$ cat src/rtl/udp_payload_packer.sv
// Packs 4-byte words drained from an FWFT return FIFO into framed UDP payload
// packets (MAGIC, seq, word count, XOR checksum, then payload) on an AXI-Stream byte port.
module udp_payload_packer #(
    parameter int         MAX_WORDS    = 16,
    parameter int         IDLE_TIMEOUT = 1000,
    parameter logic [7:0] MAGIC        = 8'hA5
) (
    input  logic       clk,
    input  logic       rst_n,
    input  logic [7:0] s_fifo_dout,
    input  logic       s_fifo_empty,
    output logic       s_fifo_rd_en,
    output logic [7:0] m_axis_tdata,
    output logic       m_axis_tvalid,
    output logic       m_axis_tlast,
    input  logic       m_axis_tready,
    output logic       pkt_sent,
    output logic [7:0] seq_num
);

    localparam int BUF_BYTES = 4 * MAX_WORDS;
    localparam int CNT_W     = $clog2(BUF_BYTES + 1);
    localparam int IDX_W     = $clog2(BUF_BYTES);
    localparam int TMR_W     = (IDLE_TIMEOUT < 2) ? 1 : $clog2(IDLE_TIMEOUT);

    localparam logic [CNT_W-1:0] BUF_FULL = CNT_W'(BUF_BYTES);
    localparam logic [TMR_W-1:0] TMR_LAST = TMR_W'(IDLE_TIMEOUT - 1);

    typedef enum logic [1:0] {
        COLLECT,
        HDR,
        PAYLOAD
    } state_t;

    state_t           state;
    logic [7:0]       buffer [BUF_BYTES];
    logic [CNT_W-1:0] byte_cnt;
    logic [CNT_W-1:0] out_idx;
    logic [7:0]       chk;
    logic [TMR_W-1:0] timer;
    logic [1:0]       hdr_idx;

    logic             pop;
    logic             handshake;
    logic [CNT_W-1:0] cnt_next;
    logic [CNT_W-1:0] next_idx;
    logic [7:0]       chk_next;
    logic [7:0]       word_cnt;
    logic [7:0]       next_byte;
    logic             flush_full;
    logic             flush_idle;
    logic             idle_eligible;

    // Pop is gated by rst_n so the strobe drops the moment reset asserts.
    always_comb begin
        pop           = rst_n && (state == COLLECT) && !s_fifo_empty && (byte_cnt < BUF_FULL);
        handshake     = m_axis_tvalid && m_axis_tready;
        cnt_next      = byte_cnt + CNT_W'(pop);
        chk_next      = pop ? (chk ^ s_fifo_dout) : chk;
        word_cnt      = 8'(byte_cnt >> 2);
        next_idx      = out_idx + CNT_W'(1);
        next_byte     = buffer[next_idx[IDX_W-1:0]];
        idle_eligible = !pop && (byte_cnt != '0) && (byte_cnt[1:0] == 2'b00);
        flush_full    = (cnt_next == BUF_FULL);
        flush_idle    = idle_eligible && (timer == TMR_LAST);
    end

    always_comb begin
        s_fifo_rd_en = pop;
    end

    always_ff @(posedge clk) begin
        if (pop) begin
            buffer[byte_cnt[IDX_W-1:0]] <= s_fifo_dout;
        end
    end

    always_ff @(posedge clk or negedge rst_n) begin
        if (!rst_n) begin
            state         <= COLLECT;
            byte_cnt      <= '0;
            out_idx       <= '0;
            chk           <= '0;
            timer         <= '0;
            hdr_idx       <= '0;
            m_axis_tdata  <= '0;
            m_axis_tvalid <= 1'b0;
            m_axis_tlast  <= 1'b0;
            pkt_sent      <= 1'b0;
            seq_num       <= '0;
        end else begin
            pkt_sent <= 1'b0;
            unique case (state)
                COLLECT: begin
                    byte_cnt <= cnt_next;
                    chk      <= chk_next;
                    if (flush_full || flush_idle) begin
                        state         <= HDR;
                        timer         <= '0;
                        hdr_idx       <= '0;
                        m_axis_tvalid <= 1'b1;
                        m_axis_tdata  <= MAGIC;
                        m_axis_tlast  <= 1'b0;
                    end else if (idle_eligible) begin
                        timer <= timer + TMR_W'(1);
                    end else begin
                        timer <= '0;
                    end
                end

                HDR: begin
                    if (handshake) begin
                        hdr_idx <= hdr_idx + 2'd1;
                        case (hdr_idx)
                            2'd0:    m_axis_tdata <= seq_num;
                            2'd1:    m_axis_tdata <= word_cnt;
                            2'd2:    m_axis_tdata <= chk;
                            default: begin
                                // Payload is always at least one word, so byte 0 is never last.
                                state        <= PAYLOAD;
                                out_idx      <= '0;
                                m_axis_tdata <= buffer[0];
                                m_axis_tlast <= 1'b0;
                            end
                        endcase
                    end
                end

                PAYLOAD: begin
                    if (handshake) begin
                        if (m_axis_tlast) begin
                            state         <= COLLECT;
                            m_axis_tvalid <= 1'b0;
                            m_axis_tlast  <= 1'b0;
                            m_axis_tdata  <= '0;
                            pkt_sent      <= 1'b1;
                            seq_num       <= seq_num + 8'd1;
                            byte_cnt      <= '0;
                            chk           <= '0;
                            timer         <= '0;
                        end else begin
                            out_idx      <= next_idx;
                            m_axis_tdata <= next_byte;
                            m_axis_tlast <= ((next_idx + CNT_W'(1)) == byte_cnt);
                        end
                    end
                end

                default: state <= COLLECT;
            endcase
        end
    end

endmodule
$ cat config.mk
export PLATFORM = asap7
export DESIGN_NAME = udp_payload_packer
export DESIGN_NICKNAME = d
export VERILOG_FILES = /design/src/rtl/udp_payload_packer.sv
export SDC_FILE = /design/constraint.sdc
export NUM_CORES = 1
export LEC_CHECK = 0
export ABC_AREA = 1
export BUFFER_PORTS_ARGS = -buffer_cell BUFx2_ASAP7_75t_R
export CELL_PAD_IN_SITES_DETAIL_PLACEMENT = 1
export CELL_PAD_IN_SITES_GLOBAL_PLACEMENT = 2
export CORE_ASPECT_RATIO = 1.1
export CORE_MARGIN = 0.5
export CORE_UTILIZATION = 39
export CORNER = WC
export CTS_CLUSTER_SIZE = 40
export DETAILED_ROUTE_END_ITERATION = 16
export GPL_TIMING_DRIVEN = 0
export PLACE_DENSITY = 0.76
export SETUP_SLACK_MARGIN = 30.0
export SKIP_LAST_GASP = 1
export SYNTH_ARGS = -nofsm -noshare
export SYNTH_HDL_FRONTEND = slang
export SYNTH_SLANG_ARGS = --single-unit
$ cat constraint.sdc
# times in ps, capacitances in fF
create_clock -name clk -period 570 [get_ports clk]
set_input_delay 28.5 -clock clk [delete_from_list [all_inputs] [get_ports clk]]
set_output_delay 28.5 -clock clk [all_outputs]
set_load 1 [all_outputs]
Word-level counts from Yosys, hierarchy flattened

Memories as Yosys holds them, arrays and structs flattened.
Index checks and enable logic that the tools add are counted.

Multiplexer cells: 47
Bitwise gates (word level): 1
Add/sub/neg operators: 6
Reduce and logical (&&, ||, !) cells: 28
Order comparisons: 1
Eq/ne operators: 14

Operators by type and width:

| operator                                           | count |
|---|---|
| 2-to-1 mux 8 bit                                   | 7 |
| case mux 8 bit (3 select lines)                    | 2 |
| 2-to-1 mux 7 bit                                   | 6 |
| 2-to-1 mux 10 bit                                  | 4 |
| case mux 7 bit (2 select lines)                    | 2 |
| case mux 10 bit (2 select lines)                   | 1 |
| case mux 8 bit (2 select lines)                    | 1 |
| AND reduction 5 bit                                | 3 |
| adder 7 x 1 -> 7 bit (second input constant)       | 2 |
| 2-to-1 mux 2 bit                                   | 7 |
| 2-to-1 mux 1 bit                                   | 13 |
| inequality test 2 bit (second input constant)      | 6 |
| AND reduction 4 bit                                | 3 |
| adder 10 x 1 -> 10 bit (second input constant)     | 1 |
| equality test 10 bit (second input constant)       | 1 |
| AND reduction 3 bit                                | 3 |
| adder 8 x 1 -> 8 bit (second input constant)       | 1 |
| bitwise XOR 8 bit                                  | 1 |
| adder 7 x 1 -> 7 bit                               | 1 |
| equality test 7 bit                                | 1 |
| equality test 7 bit (second input constant)        | 1 |
| logical AND 1 bit                                  | 7 |
| less-than comparator 7 bit (second input constant) | 1 |
| nonzero test 7 bit                                 | 1 |
| 14 further kinds                                   | 21 |

Memories: 1
Register bits: 55
Bits in writable memories: 512
Word-level logic and storage cells: 109
Bits of input ports: 12

Memories:

| memory | words | width | read ports | clocked after Yosys merged registers in | write ports | RTL line | RTL |
|---|---|---|---|---|---|---|---|
| buffer | 64    | 8     | 2          | 0                                       | 1           | 36       | `logic [7:0] buffer [BUF_BYTES];` |

Logic depth before layout (Yosys ltp)

Gate-level depths: netlist of run 1.

Word-level depth: 11
Gate-level depth with buffers: 16
Mapped depth without buffers: 13

Worst setup path after synthesis of run 1

Ideal clock, no wire load.

Kind: reg2reg
From: register state[1]
To: register m_axis_tlast
Period minus slack after synthesis: 573.7 ps
Required time: 533.2 ps
Data arrival time: 536.9 ps
Slack: -3.7 ps
Stages on the path, launching flop included: 13
Library setup time: 36.8 ps
Path buffers: 1
Cell sequence: DFFASRHQNx1 -> NAND2x2 -> NOR2x2 -> NAND3x2 -> NOR2x2 -> NAND2x1 -> NAND2x2 -> NAND2x1 -> OAI21x1 -> AOI21x1 -> BUFx12f -> OAI21x1 -> OAI21x1

Word-level cells in the longest chain between the ends: 11
Elaborated cells between the ends (all ways): 20
Those cells by class: 1 x add/sub; 7 x eq/ne; 1 x mux; 11 x reduce/logical

RTL lines:

| item                                                                          | RTL line | RTL |
|---|---|---|
| start: declaration                                                            | 35       | `state_t state;` |
| start signal: assignment                                                      | 80       | `state <= COLLECT;` |
| start signal: assignment                                                      | 98       | `state <= HDR;` |
| start signal: assignment                                                      | 120      | `state <= PAYLOAD;` |
| parallel branches: the longest is 11 deep, another holds adder 7 x 1 -> 7 bit | --       |  |
| end signal: assignment                                                        | 144      | `m_axis_tlast <= ((next_idx + CNT_W'(1)) == byte_cnt);` |
| end: declaration                                                              | 15       | `output logic m_axis_tlast,` |

Several ways; the timed one is not identified.
A chain may end at the register's enable or synchronous reset.

Final worst setup path of run 1

From: register out_idx[1]
To: register m_axis_tdata[3]

Word-level cells in the longest chain between the ends: 5

RTL lines:

| item                            | RTL line | RTL |
|---|---|---|
| start: declaration              | 38       | `logic [CNT_W-1:0] out_idx;` |
| start signal: assignment        | 142      | `out_idx <= next_idx;` |
| adder 7 x 1 -> 7 bit            | 61       | `next_idx = out_idx + CNT_W'(1);` |
| memory (64 x 8 bit)             | --       |  |
| 2-to-1 mux 8 bit                | 131      | `if (m_axis_tlast) begin` |
| 2-to-1 mux 8 bit                | 130      | `if (handshake) begin` |
| case mux 8 bit (3 select lines) | 93       | `unique case (state)` |
| end signal: assignment          | 115      | `2'd0: m_axis_tdata <= seq_num;` |
| end signal: assignment          | 116      | `2'd1: m_axis_tdata <= word_cnt;` |
| end signal: assignment          | 143      | `m_axis_tdata <= next_byte;` |
| end: declaration                | 13       | `output logic [7:0] m_axis_tdata,` |

No other way between the ends. The select of a mux whose other input is x is not followed.

==> impl_table.tex, run 1 <==
\begin{tabular}{lr}
\hline
Metric & Value \\
\hline
\multicolumn{2}{l}{\textbf{Synth}} \\
YS warnings & 1 \\
Seq/Total Area, Yosys & between 40\% and 50\% \\
Unique cell type count in the Yosys netlist & 40 \\
Most common flop cell mapped by yosys & DFFHQNx1\_ASAP7\_75t\_R \\
Fraction of synthesis flops using an asynchronous set or reset pin & 9.700\% \\
Syn Area/Cell & 0.1370 µm² \\
Synth Cell Area & 394.9 µm² \\
Gate count of the mapped netlist & 2,883 \\
Synthesized flop and latch total & $\sim$570 \\
\multicolumn{2}{l}{\textbf{Critical path}} \\
Crit path top cell by count & NAND2x2\_ASAP7\_75t\_R \\
Type of element launching the critical path & register \\
Number of cells traversed by the worst register-to-register path & 16 \\
Worst setup slack for register-to-register paths & -37 ps \\
Biggest fanout along the worst timing path & 8 \\
Worst r2r src & out\_idx[1] \\
Critical path class & register to register \\
FF-to-FF End & m\_axis\_tdata[3] \\
Slowest Stage Delay on Critical Path & 95 ps \\
Worst setup path endpoint & m\_axis\_tdata[3] \\
Crit path buffers/inverters & 5 \\
Worst endpoint data arrival time & between 700 and 800 ps \\
Slowest CP cell & DFFASRHQNx1\_ASAP7\_75t\_R \\
Critical Path End Type & register \\
Launching element of the worst setup path & out\_idx[1] \\
Required time reported for the critical path endpoint & 678 ps \\
Kind of cell with the highest combined delay on the critical path & simple AND/OR/NAND/NOR gates \\
Sequence of cells on the critical path & BUFx6f, INVx5, NAND2x2, NAND2x2, NAND2x2, BUFx12f, INVx11, BUFx12f, OAI21x1, AOI21x1, OAI21x1, AOI21x1, NOR2x1, OAI21x1, NAND2x1, NAND2x2 \\
Count of cell instances traversed by the critical path & 16 \\
\multicolumn{2}{l}{\textbf{Placement}} \\
Detailed Place HPWL & $\sim$10 mm \\
Placement-stage cell area & 409.0 µm² \\
Port buffer count & 24 \\
Final Wtd Congestion & slightly above 0.6 \\
\multicolumn{2}{l}{\textbf{Power and ir drop}} \\
Worst vdd ir & 0.002117 V \\
Leakage component of the power & 6.737 µW \\
Power per cell area & 3698 nW/µm² \\
\multicolumn{2}{l}{\textbf{Routing}} \\
Number of nets with antenna violations after detailed routing & 0 \\
Total vias in the final route & 30.14k \\
Post-route M2 wirelength & 5.106 mm \\
Detailed-routed wire length on M4 & 1.402 mm \\
Detailed router's first-iteration violation count & 522 \\
First-pass iteration count of the detailed router & 4 \\
Post-DR vias/cell & roughly 8.6 \\
Post-detailed-route DRC marker count & 0 \\
Overall routed net length & between 10 and 15 mm \\
Sum of M3 wire segment lengths after detailed routing & 7.299 mm \\
Per-cell routed wire length & about 4.0 µm \\
\multicolumn{2}{l}{\textbf{Status}} \\
Run status & complete, but fails checks \\
Failing checks & negative setup slack \\
\multicolumn{2}{l}{\textbf{Global routing}} \\
Largest net degree at the start of global routing & 23 \\
Via count of the first global-routing pass & 25.94k \\
Total congestion overflow after global routing & 0 \\
Global-route wire length before repair & roughly 19 mm \\
All-Layer GR Usage & 15.42\% \\
\multicolumn{2}{l}{\textbf{CTS}} \\
Buffers from clock root to sink, at most & 3 \\
CTS H-tree lvls & 2 \\
Clk Latency, worst-skew pair & 140 ps \\
Number of sinks on the clock net & 567 \\
Root cell of the clock tree & BUFx8\_ASAP7\_75t\_R \\
Clock tree from TritonCTS & built \\
Clock Pin Slew Worst Setup and Hold Paths & approximately 24 ps \\
CTS Buf Count & 35 \\
\multicolumn{2}{l}{\textbf{Finish}} \\
Most common cell after layout, fill and taps aside & DFFHQNx1\_ASAP7\_75t\_R \\
Number of fill cells in the layout & 6,044 \\
Finished Cell Area & 448.7 µm² \\
Final Net Count & 3,177 \\
Storage element area & $\sim$170 µm² \\
Most used cells in the layout excluding fill and tap cells & DFFHQNx1\_ASAP7\_75t\_R, NOR2x1\_ASAP7\_75t\_R, AO21x1\_ASAP7\_75t\_R \\
Final antenna diode count & 0 \\
Area of the multi-input gates & just over 200 µm² \\
Fraction of layout cells with a size suffix above 1 & 24.95\% \\
Area Growth Syn to Fin & 13.62\% \\
\multicolumn{2}{l}{\textbf{Die}} \\
Num ports & 32 \\
Starting density of the core & 39.26\% \\
Die ar. & 1077 µm² \\
Vertical die dimension & 34.38 µm \\
Die X & 31.34 µm \\
Std-Cell Core Area & 1006 µm² \\
Floorplan row count & 123 \\
\multicolumn{2}{l}{\textbf{Timing}} \\
Final WS setup & -36.72 ps \\
Post-layout min period & 606.7 ps \\
Setup repair after global routing missed its margin & true \\
Setup violations, final & 18 \\
FMAX & 1648 MHz \\
Final critical-path share of the clock period & 106.4\% \\
Final hold vios & 0 \\
Final worst clock skew & 14.58 ps \\
Final Max Slew Viols & 0 \\
Tightest slew margin relative to the limit & 38.55\% \\
Actual slew at the worst max-slew pin & 196.6 ps \\
Setup tns final & -287.3 ps \\
\multicolumn{2}{l}{\textbf{Job}} \\
Total of max-cap violations & 0 \\
\multicolumn{2}{l}{\textbf{Worst hold path}} \\
Hold crit path type & primary input to register \\
Number of cells on the worst hold path & 3 \\
\hline
\end{tabular}
-- state kept, by name, indices dropped and copies added, names as in the netlist, 2 cells and up --
| name | count |
|---|---|
| state | 2 |
| seq_num | 8 |
| m_axis_tdata | 8 |
| out_idx | 7 |
| buffer | 512 |
| hdr_idx | 2 |
| timer | 10 |
| chk | 8 |
| byte_cnt | 7 |
-- area by class of cell --
| cell class | count | area share [%] |
|---|---|---|
| Multi-Input combinational cell | 1949 | 45.60 |
| Clock inverter | 10 | 0.2599 |
| Buffer | 243 | 5.891 |
| Tie cell | 55 | 0.5361 |
| Clock buffer | 52 | 2.863 |
| Timing Repair inverter | 1 | 0.02274 |
| Inverter | 123 | 1.374 |
| Tap cell | 308 | 2.001 |
| Timing Repair Buffer | 190 | 3.532 |
| Sequential cell | 567 | 37.92 |
-- cells in the mapped netlist (7+ instances only) --
cell,n,area [µm²]
DFFASRHQNx1_ASAP7_75t_R,55,20.85
AND3x1_ASAP7_75t_R,53,4.636
NAND2x1_ASAP7_75t_R,121,10.59
BUFx6f_ASAP7_75t_R,9,1.312
AO32x1_ASAP7_75t_R,7,0.8165
OAI21x1_ASAP7_75t_R,205,23.91
OAI22x1_ASAP7_75t_R,207,30.18
OR3x1_ASAP7_75t_R,11,0.9623
BUFx3_ASAP7_75t_R,20,1.750
AOI21x1_ASAP7_75t_R,93,10.85
DFFHQNx1_ASAP7_75t_R,512,149.3
NAND2x2_ASAP7_75t_R,20,2.916
XOR2x2_ASAP7_75t_R,29,4.651
BUFx2_ASAP7_75t_R,212,15.45
INVx1_ASAP7_75t_R,114,4.986
AOI22x1_ASAP7_75t_R,40,5.832
AND2x2_ASAP7_75t_R,54,4.724
NOR2x1_ASAP7_75t_R,522,45.66
OA21x2_ASAP7_75t_R,80,8.165
AO21x1_ASAP7_75t_R,472,41.29
-- what timing repair did --
action | CTS | global route
setup endpoints to repair | 516 | 420
pin swaps | 40 | 36
gates resized for setup | 305 | 87
setup buffers | 69 | 73
hold endpoints to repair | 88 | 0
cloned | 4 | 3
hold buffers | 17 | 0
-- power by group --
part	internal, µW	switching [µW]	leakage (µW)
Combinational	7.84	28.9	4.63
Sequential	898	1.53	1.82
Clock	372	345	0.288
Total	1280	375	6.74
-- layer usage --
layer / GRT usage, % / part of all wire (%) / up-vias
M7: 0 / 0 / -
M6: 0 / 0 / 0
M5: 2.659 / 2.4 / 0
M4: 4.215 / 9.9 / 203
M3: 33.44 / 52 / 1964
M2: 34.32 / 36 / 17678
M1: - / - / 10297
-- worst min-delay path, cell delays in order --
cell and delay [ps]:
BUFx2_ASAP7_75t_R 23, BUFx2_ASAP7_75t_R 59, AO21x1_ASAP7_75t_R 50
-- kinds of logic after synthesis --
logic type / count (synthesis) / synth area share, %
AOI/OAI and AO/OA: 1121 / 31.23
xor gates and xnor gates: 29 / 1.178
buffers and inverters: 366 / 6.202
DFF: 567 / 43.08
other: 1 / 0.01108
and+or+nand+nor: 799 / 18.30
-- metrics by stage --
stage	total power [µW]	util [%]	std cells	hold slack [ps]	setup slack, ps
finish	1660	44.60	3498	7.288	-36.72
global route	1688	44.60	3498	1.019	-44.28
CTS	1658	43.75	3423	2.414	-23.01
detailed placement	968.0	40.65	3271	40.37	-145.2
global placement	967.0	40.60	3269	93.57	-188.8
floorplan	952.2	-	2937	0.2522	-0.9049
-- worst min path at each step --
stage                       to            from  slack, ps
4_1_cts          buffer[22][6]  s_fifo_dout[6]          2
5_1_grt          buffer[34][5]  s_fifo_dout[5]          1
2_1_floorplan      byte_cnt[0]           rst_n        0.3
3_3_place_gp            chk[2]          chk[2]         94
6_report         buffer[34][5]  s_fifo_dout[5]          7
3_5_place_dp   m_axis_tdata[5]           rst_n         40
No activity file was read; power rests on OpenSTA's default activity.
==> run 2: changes to the inputs <==
Settings changed: CTS_BUF_LIST set to BUFx16f_ASAP7_75t_R, MAX_ROUTING_LAYER set to M5.
==> impl_table.tex, run 2 (same netlist as run 1, synthesis figures left out) <==
\begin{tabular}{lr}
\hline
Metric & Value \\
\hline
\multicolumn{2}{l}{\textbf{Timing}} \\
FMAX & 1630 MHz (was 1648 MHz) \\
Setup repair after global routing missed its margin & true (unchanged) \\
Tightest slew margin relative to the limit & 37.66\% (was 38.55\%) \\
Post-layout min period & 613.4 ps (was 606.7 ps) \\
Setup tns final & -254.3 ps (was -287.3 ps) \\
Final critical-path share of the clock period & 107.6\% (was 106.4\%) \\
Final hold vios & 0 (unchanged) \\
Final worst clock skew & 12.92 ps (was 14.58 ps) \\
Setup violations, final & 10 (was 18) \\
Final Max Slew Viols & 0 (unchanged) \\
Actual slew at the worst max-slew pin & 199.5 ps (was 196.6 ps) \\
Final WS setup & -43.42 ps (was -36.72 ps) \\
\multicolumn{2}{l}{\textbf{CTS}} \\
Number of sinks on the clock net & 567 (unchanged) \\
Clock Pin Slew Worst Setup and Hold Paths & 23 ps (was 24 ps) \\
CTS Buf Count & 35 (unchanged) \\
Clock tree from TritonCTS & built (unchanged) \\
CTS H-tree lvls & 2 (unchanged) \\
Clk Latency, worst-skew pair & 115 ps (was 140 ps) \\
Buffers from clock root to sink, at most & 3 (unchanged) \\
Root cell of the clock tree & BUFx16f\_ASAP7\_75t\_R (was BUFx8\_ASAP7\_75t\_R) \\
\multicolumn{2}{l}{\textbf{Routing}} \\
First-pass iteration count of the detailed router & 6 (was 4) \\
Sum of M3 wire segment lengths after detailed routing & 7.235 mm (was 7.299 mm) \\
Detailed router's first-iteration violation count & 668 (was 522) \\
Post-detailed-route DRC marker count & 0 (unchanged) \\
Total vias in the final route & 29.73k (was 30.14k) \\
Overall routed net length & 14.11 mm (was 14.15 mm) \\
Per-cell routed wire length & 4.021 µm (was 4.045 µm) \\
Detailed-routed wire length on M4 & 1.380 mm (was 1.402 mm) \\
Post-DR vias/cell & 8.471 (was 8.617) \\
Number of nets with antenna violations after detailed routing & 0 (unchanged) \\
Post-route M2 wirelength & 5.089 mm (was 5.106 mm) \\
\multicolumn{2}{l}{\textbf{Global routing}} \\
GR M4 Demand/Resource & 4.128\% (was 4.215\%) \\
Global-route track usage on M3 & 33.16\% (was 33.44\%) \\
Busiest layer in global routing & M2 (unchanged) \\
Global-route wire length before repair & 18.96 mm (was 19.00 mm) \\
Via count of the first global-routing pass & 25.78k (was 25.94k) \\
All-Layer GR Usage & 20.01\% (was 15.42\%) \\
Total congestion overflow after global routing & 0 (unchanged) \\
Fraction of M2 tracks used by global routing & 34.10\% (was 34.32\%) \\
Largest net degree at the start of global routing & 23 (unchanged) \\
\multicolumn{2}{l}{\textbf{Die}} \\
Die X & 31.34 µm (unchanged) \\
Num ports & 32 (unchanged) \\
Floorplan row count & 123 (unchanged) \\
Starting density of the core & 39.26\% (unchanged) \\
Die ar. & 1077 µm² (unchanged) \\
Std-Cell Core Area & 1006 µm² (unchanged) \\
Vertical die dimension & 34.38 µm (unchanged) \\
\multicolumn{2}{l}{\textbf{Critical path}} \\
Slowest Stage Delay on Critical Path & 95 ps (about the same) \\
Critical Path End Type & register (unchanged) \\
Biggest fanout along the worst timing path & 8 (unchanged) \\
Type of element launching the critical path & register (unchanged) \\
Worst setup slack for register-to-register paths & -43 ps (was -37 ps) \\
Crit path top cell by count & NAND2x2\_ASAP7\_75t\_R (unchanged) \\
FF-to-FF End & m\_axis\_tdata[4] (was m\_axis\_tdata[3]) \\
Required time reported for the critical path endpoint & 650 ps (was 678 ps) \\
Number of cells traversed by the worst register-to-register path & 16 (unchanged) \\
Critical path class & register to register (unchanged) \\
Launching element of the worst setup path & out\_idx[1] (unchanged) \\
Slowest CP cell & DFFASRHQNx1\_ASAP7\_75t\_R (unchanged) \\
Worst r2r src & out\_idx[1] (unchanged) \\
Sequence of cells on the critical path & BUFx6f, INVx5, NAND2x2, NAND2x2, NAND2x2, BUFx12f, INVx11, BUFx12f, OAI21x1, AOI21x1, OAI21x1, AOI21x1, NOR2x1, OAI21x1, NAND2x1, NAND2x2 (unchanged) \\
Worst endpoint data arrival time & 694 ps (was 715 ps) \\
\multicolumn{2}{l}{\textbf{Power and ir drop}} \\
Power per cell area & 3656 nW/µm² (was 3698 nW/µm²) \\
Worst vdd ir & 0.002316 V (was 0.002117 V) \\
Leakage component of the power & 6.794 µW (was 6.737 µW) \\
\multicolumn{2}{l}{\textbf{Placement}} \\
Final Wtd Congestion & 0.7055 (was 0.6222) \\
Port buffer count & 24 (unchanged) \\
Number of cells after detailed placement & 3,271 (unchanged) \\
Detailed Place HPWL & 9.870 mm (unchanged) \\
Placement-stage cell area & 409.0 µm² (unchanged) \\
\multicolumn{2}{l}{\textbf{Finish}} \\
End-of-flow core utilization & 44.68\% (was 44.60\%) \\
Number of fill cells in the layout & 6,070 (was 6,044) \\
Fraction of layout cells with a size suffix above 1 & 24.92\% (was 24.95\%) \\
Number of flip-flops in the largest register & 512 (unchanged) \\
Final antenna diode count & 0 (unchanged) \\
Storage element area & 170.1 µm² (unchanged) \\
Finished Cell Area & 449.5 µm² (was 448.7 µm²) \\
Area Growth Syn to Fin & 13.82\% (was 13.62\%) \\
Area of the multi-input gates & 204.4 µm² (was 204.6 µm²) \\
Final Net Count & 3,189 (was 3,177) \\
Count of placed standard cells in the final layout, fillers left out & 3,510 (was 3,498) \\
Most used cells in the layout excluding fill and tap cells & DFFHQNx1\_ASAP7\_75t\_R, NOR2x1\_ASAP7\_75t\_R, AO21x1\_ASAP7\_75t\_R (unchanged) \\
Most common cell after layout, fill and taps aside & DFFHQNx1\_ASAP7\_75t\_R (unchanged) \\
\multicolumn{2}{l}{\textbf{Status}} \\
Failing checks & negative setup slack (unchanged) \\
Run status & complete, but fails checks (unchanged) \\
\multicolumn{2}{l}{\textbf{Job}} \\
Total of max-cap violations & 0 (unchanged) \\
\multicolumn{2}{l}{\textbf{Worst hold path}} \\
Hold-critical path endpoint & buffer[34][5] (unchanged) \\
Critical hold path startpoint & s\_fifo\_dout[5] (unchanged) \\
Number of cells on the worst hold path & 2 (was 3) \\
Hold crit path type & primary input to register (unchanged) \\
\hline
\end{tabular}
-- run 2: what timing repair did --
| action | CTS | global route |
|---|---|---|
| hold buffers | 8 | 0 |
| endpoints found under the hold margin | 38 | 0 |
| pin swaps | 36 | 47 |
| endpoints found under the setup margin | 516 | 388 |
| setup buffers | 67 | 97 |
| gates cloned | 4 | 2 |
| gates resized for setup | 297 | 124 |
-- run 2: worst max-delay path, delay by kind of cell (launching register included) --
family          cells  cell delay, ps
simple gates        6             164
compound gates      5             147
buf+inv             5             156
flops               1              95
-- run 2: how the worst max path moves through the flow --
stage                           end  slack [ps]
global placement    m_axis_tdata[4]        -189
finish              m_axis_tdata[4]         -43
global route        m_axis_tdata[3]         -45
CTS                 m_axis_tdata[3]         -23
floorplan              m_axis_tlast        -0.9
detailed placement  m_axis_tdata[5]        -145
-- run 2: where the power goes --
group | internal, µW | switching [µW]
registers | 898 | 1.55
clock network | 353 | 348
logic | 7.24 | 28.8
total | 1260 | 378
-- run 2: per-stage QoR --
step	worst slack (ps)	hold WS (ps)	power, µW
floorplan	-0.9049	0.2522	952.2
global placement	-189.0	93.57	967.0
detailed placement	-145.4	40.39	968.0
CTS	-22.89	1.192	1643
global route	-44.51	6.171	1672
finish	-43.42	10.38	1644
-- run 2: per-layer routing --
layer  up-vias  part of all wire (%)
M1       10320                     -
M2       17313                    36
M3        1911                    51
M4         190                   9.8
M5           0                   2.9
M6           0                     0
M7           -                     0
-- run 2: final cells by class --
cell class | instances | share of cell area [%]
Buffer | 243 | 5.955
Clock buffer | 36 | 2.569
Clock inverter | 26 | 0.4476
Inverter | 123 | 1.369
Multi-Input combinational cell | 1949 | 45.46
Sequential cell | 567 | 37.85
Tap cell | 308 | 1.998
Tie cell | 55 | 0.5352
Timing Repair Buffer | 202 | 3.746
Timing Repair inverter | 1 | 0.07135
==> run 3: changes to the inputs <==
Settings changed: CORE_ASPECT_RATIO 1.1 to 1.5, CORE_UTILIZATION 39 to 35, PLACE_DENSITY 0.76 to 0.7.
==> impl_table.tex, run 3 (same netlist as run 1, synthesis figures left out) <==
\begin{tabular}{lr}
\hline
Metric & Value \\
\hline
\multicolumn{2}{l}{\textbf{CTS}} \\
CTS Buf Count & 31 (was 35) \\
Clk Latency, worst-skew pair & 122 ps (was 115 ps) \\
Clock tree from TritonCTS & built (unchanged) \\
Root cell of the clock tree & BUFx16f\_ASAP7\_75t\_R (unchanged) \\
Buffers from clock root to sink, at most & 3 (unchanged) \\
Number of sinks on the clock net & 567 (unchanged) \\
CTS H-tree lvls & 1 (was 2) \\
Clock Pin Slew Worst Setup and Hold Paths & 30 ps (was 23 ps) \\
\multicolumn{2}{l}{\textbf{Critical path}} \\
Type of element launching the critical path & register (unchanged) \\
Critical Path End Type & register (unchanged) \\
Worst endpoint data arrival time & 707 ps (was 694 ps) \\
Sequence of cells on the critical path & INVx2, NAND2x2, XOR2x2, BUFx12f, INVx5, BUFx12f, AOI21x1, OAI21x1, AOI21x1, NOR2x1, OAI21x1, NAND2x1, NAND2x2 (was BUFx6f, INVx5, NAND2x2, NAND2x2, NAND2x2, BUFx12f, INVx11, BUFx12f, OAI21x1, AOI21x1, OAI21x1, AOI21x1, NOR2x1, OAI21x1, NAND2x1, NAND2x2) \\
Crit path buffers/inverters & 4 (was 5) \\
Critical path class & register to register (unchanged) \\
Slowest Stage Delay on Critical Path & 107 ps (was 95 ps) \\
Biggest fanout along the worst timing path & 10 (was 8) \\
Required time reported for the critical path endpoint & 656 ps (was 650 ps) \\
Kind of cell with the highest combined delay on the critical path & buffers and inverters (was simple AND/OR/NAND/NOR gates) \\
Slowest CP cell & DFFASRHQNx1\_ASAP7\_75t\_R (unchanged) \\
\multicolumn{2}{l}{\textbf{Routing}} \\
Overall routed net length & 14.73 mm (was 14.11 mm) \\
Detailed router's first-iteration violation count & 516 (was 668) \\
Total vias in the final route & 29.68k (was 29.73k) \\
Post-DR vias/cell & 8.372 (was 8.471) \\
Number of nets with antenna violations after detailed routing & 0 (unchanged) \\
First-pass iteration count of the detailed router & 4 (was 6) \\
Post-detailed-route DRC marker count & 0 (unchanged) \\
Per-cell routed wire length & 4.155 µm (was 4.021 µm) \\
\multicolumn{2}{l}{\textbf{Die}} \\
Std-Cell Core Area & 1124 µm² (was 1006 µm²) \\
Die X & 28.43 µm (was 31.34 µm) \\
Floorplan row count & 152 (was 123) \\
Vertical die dimension & 42.14 µm (was 34.38 µm) \\
Num ports & 32 (unchanged) \\
Starting density of the core & 35.15\% (was 39.26\%) \\
Die ar. & 1198 µm² (was 1077 µm²) \\
\multicolumn{2}{l}{\textbf{Finish}} \\
Area Growth Syn to Fin & 12.92\% (was 13.82\%) \\
Storage element area & 170.1 µm² (unchanged) \\
Number of flip-flops in the largest register & 512 (unchanged) \\
Fraction of layout cells with a size suffix above 1 & 23.93\% (was 24.92\%) \\
Final antenna diode count & 0 (unchanged) \\
Most used cells in the layout excluding fill and tap cells & DFFHQNx1\_ASAP7\_75t\_R, NOR2x1\_ASAP7\_75t\_R, AO21x1\_ASAP7\_75t\_R (unchanged) \\
Area of the multi-input gates & 204.6 µm² (was 204.4 µm²) \\
Number of fill cells in the layout & 6,520 (was 6,070) \\
Final Net Count & 3,154 (was 3,189) \\
Most common cell after layout, fill and taps aside & DFFHQNx1\_ASAP7\_75t\_R (unchanged) \\
\multicolumn{2}{l}{\textbf{Timing}} \\
Tightest slew margin relative to the limit & 41.76\% (was 37.66\%) \\
Final critical-path share of the clock period & 108.9\% (was 107.6\%) \\
Final WS setup & -50.77 ps (was -43.42 ps) \\
Post-layout min period & 620.8 ps (was 613.4 ps) \\
Actual slew at the worst max-slew pin & 186.4 ps (was 199.5 ps) \\
Setup violations, final & 9 (was 10) \\
Setup repair after global routing missed its margin & true (unchanged) \\
Setup tns final & -332.6 ps (was -254.3 ps) \\
Final hold vios & 0 (unchanged) \\
Final worst clock skew & 14.00 ps (was 12.92 ps) \\
Final Max Slew Viols & 0 (unchanged) \\
FMAX & 1611 MHz (was 1630 MHz) \\
\multicolumn{2}{l}{\textbf{Status}} \\
Failing checks & negative setup slack (unchanged) \\
Run status & complete, but fails checks (unchanged) \\
\multicolumn{2}{l}{\textbf{Global routing}} \\
All-Layer GR Usage & 18.78\% (was 20.01\%) \\
Global-route wire length before repair & 19.66 mm (was 18.96 mm) \\
Total congestion overflow after global routing & 0 (unchanged) \\
Largest net degree at the start of global routing & 26 (was 23) \\
Via count of the first global-routing pass & 25.65k (was 25.78k) \\
\multicolumn{2}{l}{\textbf{Power and ir drop}} \\
Flop pwr share & 54.8\% (was 54.9\%) \\
Share of total power in combinational logic & 2.5\% (about the same) \\
Leakage component of the power & 6.580 µW (was 6.794 µW) \\
Worst vdd ir & 0.003958 V (was 0.002316 V) \\
Power per cell area & 3687 nW/µm² (was 3656 nW/µm²) \\
Psw & 375.5 µW (was 378.2 µW) \\
Fraction of power consumed by the clock network & 42.7\% (about the same) \\
Design internal power & 1262 µW (was 1259 µW) \\
Switching share of total power & 22.84\% (was 23.01\%) \\
\multicolumn{2}{l}{\textbf{Placement}} \\
Port buffer count & 24 (unchanged) \\
Detailed Place HPWL & 10.74 mm (was 9.870 mm) \\
Final Wtd Congestion & 0.7095 (was 0.7055) \\
Pre-CTS WS & -139.5 ps (was -145.4 ps) \\
\multicolumn{2}{l}{\textbf{Worst hold path}} \\
Hold crit path type & primary input to register (unchanged) \\
\multicolumn{2}{l}{\textbf{Job}} \\
Total of max-cap violations & 0 (unchanged) \\
\hline
\end{tabular}
==> run 3: changes by cell type in the layout (fill, tap and decap cells not counted), sizes merged <==
cell,before,now
CKINVDC,2,1
BUF,481,452
INV,148,140
==> run 3: layout make-up <==
type                       count  share of cell area [%]
inverter                     123                   1.393
multi-input combinational   1949                   45.88
buffer                       243                   5.437
sequential                   567                   38.15
timing repair buffer         172                   3.122
tie                           55                  0.5394
clock buffer                  37                   2.661
tap                          381                   2.491
clock inverter                18                  0.3269
==> run 3: tightest hold or removal path: cells and delay by family <==
family          cells  cell delay (ps)
simple gates        1               41
buf+inv             1               54
compound gates      1               26
==> run 3: what timing repair did <==
action	CTS	global route
gates resized for setup	253	87
setup buffers	49	83
hold endpoints to repair	52	0
cloned	1	1
hold buffers	12	0
setup endpoints to repair	521	265
pin swaps	33	41
==> run 3: power by group through the flow <==
stage,clock network (µW),registers (µW),logic (µW)
finish,703,901,40.8
global route,728,900,41.8
CTS,701,901,40.2
detailed placement,0,931,38.4
global placement,0,931,37.3
floorplan,0,930,22.5
==> run 3: stage by stage <==
stage / hold slack, ps / total power, µW / utilization [%] / instance area, µm² / std cells
floorplan: 0.2522 / 952.2 / - / 397.7 / 2937
global placement: 96.05 / 968.2 / 36.54 / 410.6 / 3342
detailed placement: 44.16 / 969.2 / 36.59 / 411.2 / 3344
CTS: 7.584 / 1642 / 38.89 / 437.0 / 3461
global route: 14.39 / 1669 / 39.69 / 446.0 / 3545
finish: 15.01 / 1644 / 39.69 / 446.0 / 3545
==> run 3: worst paths after layout <==
check | from | end | slack, ps | cells past startpoint
worst min register to register | chk[7] | chk[7] | 95 | 1
max in group asynchronous | rst_n | out_idx[3] | 453 | 6
worst max-delay path | out_idx[2] | m_axis_tdata[3] | -51 | 13
worst max register to register | out_idx[2] | m_axis_tdata[3] | -51 | 13
min in group asynchronous | rst_n | seq_num[5] | 24 | 5
worst min-delay path | s_fifo_dout[3] | buffer[62][3] | 15 | 3
==> run 3: metal layers <==
layer	vias up	track usage (%)	wire (µm)
M7	-	-	0
M6	0	-	0
M5	0	2.398	384
M4	199	1.494	854
M3	1456	35.07	8355
M2	17775	29.87	5135
M1	10247	-	-
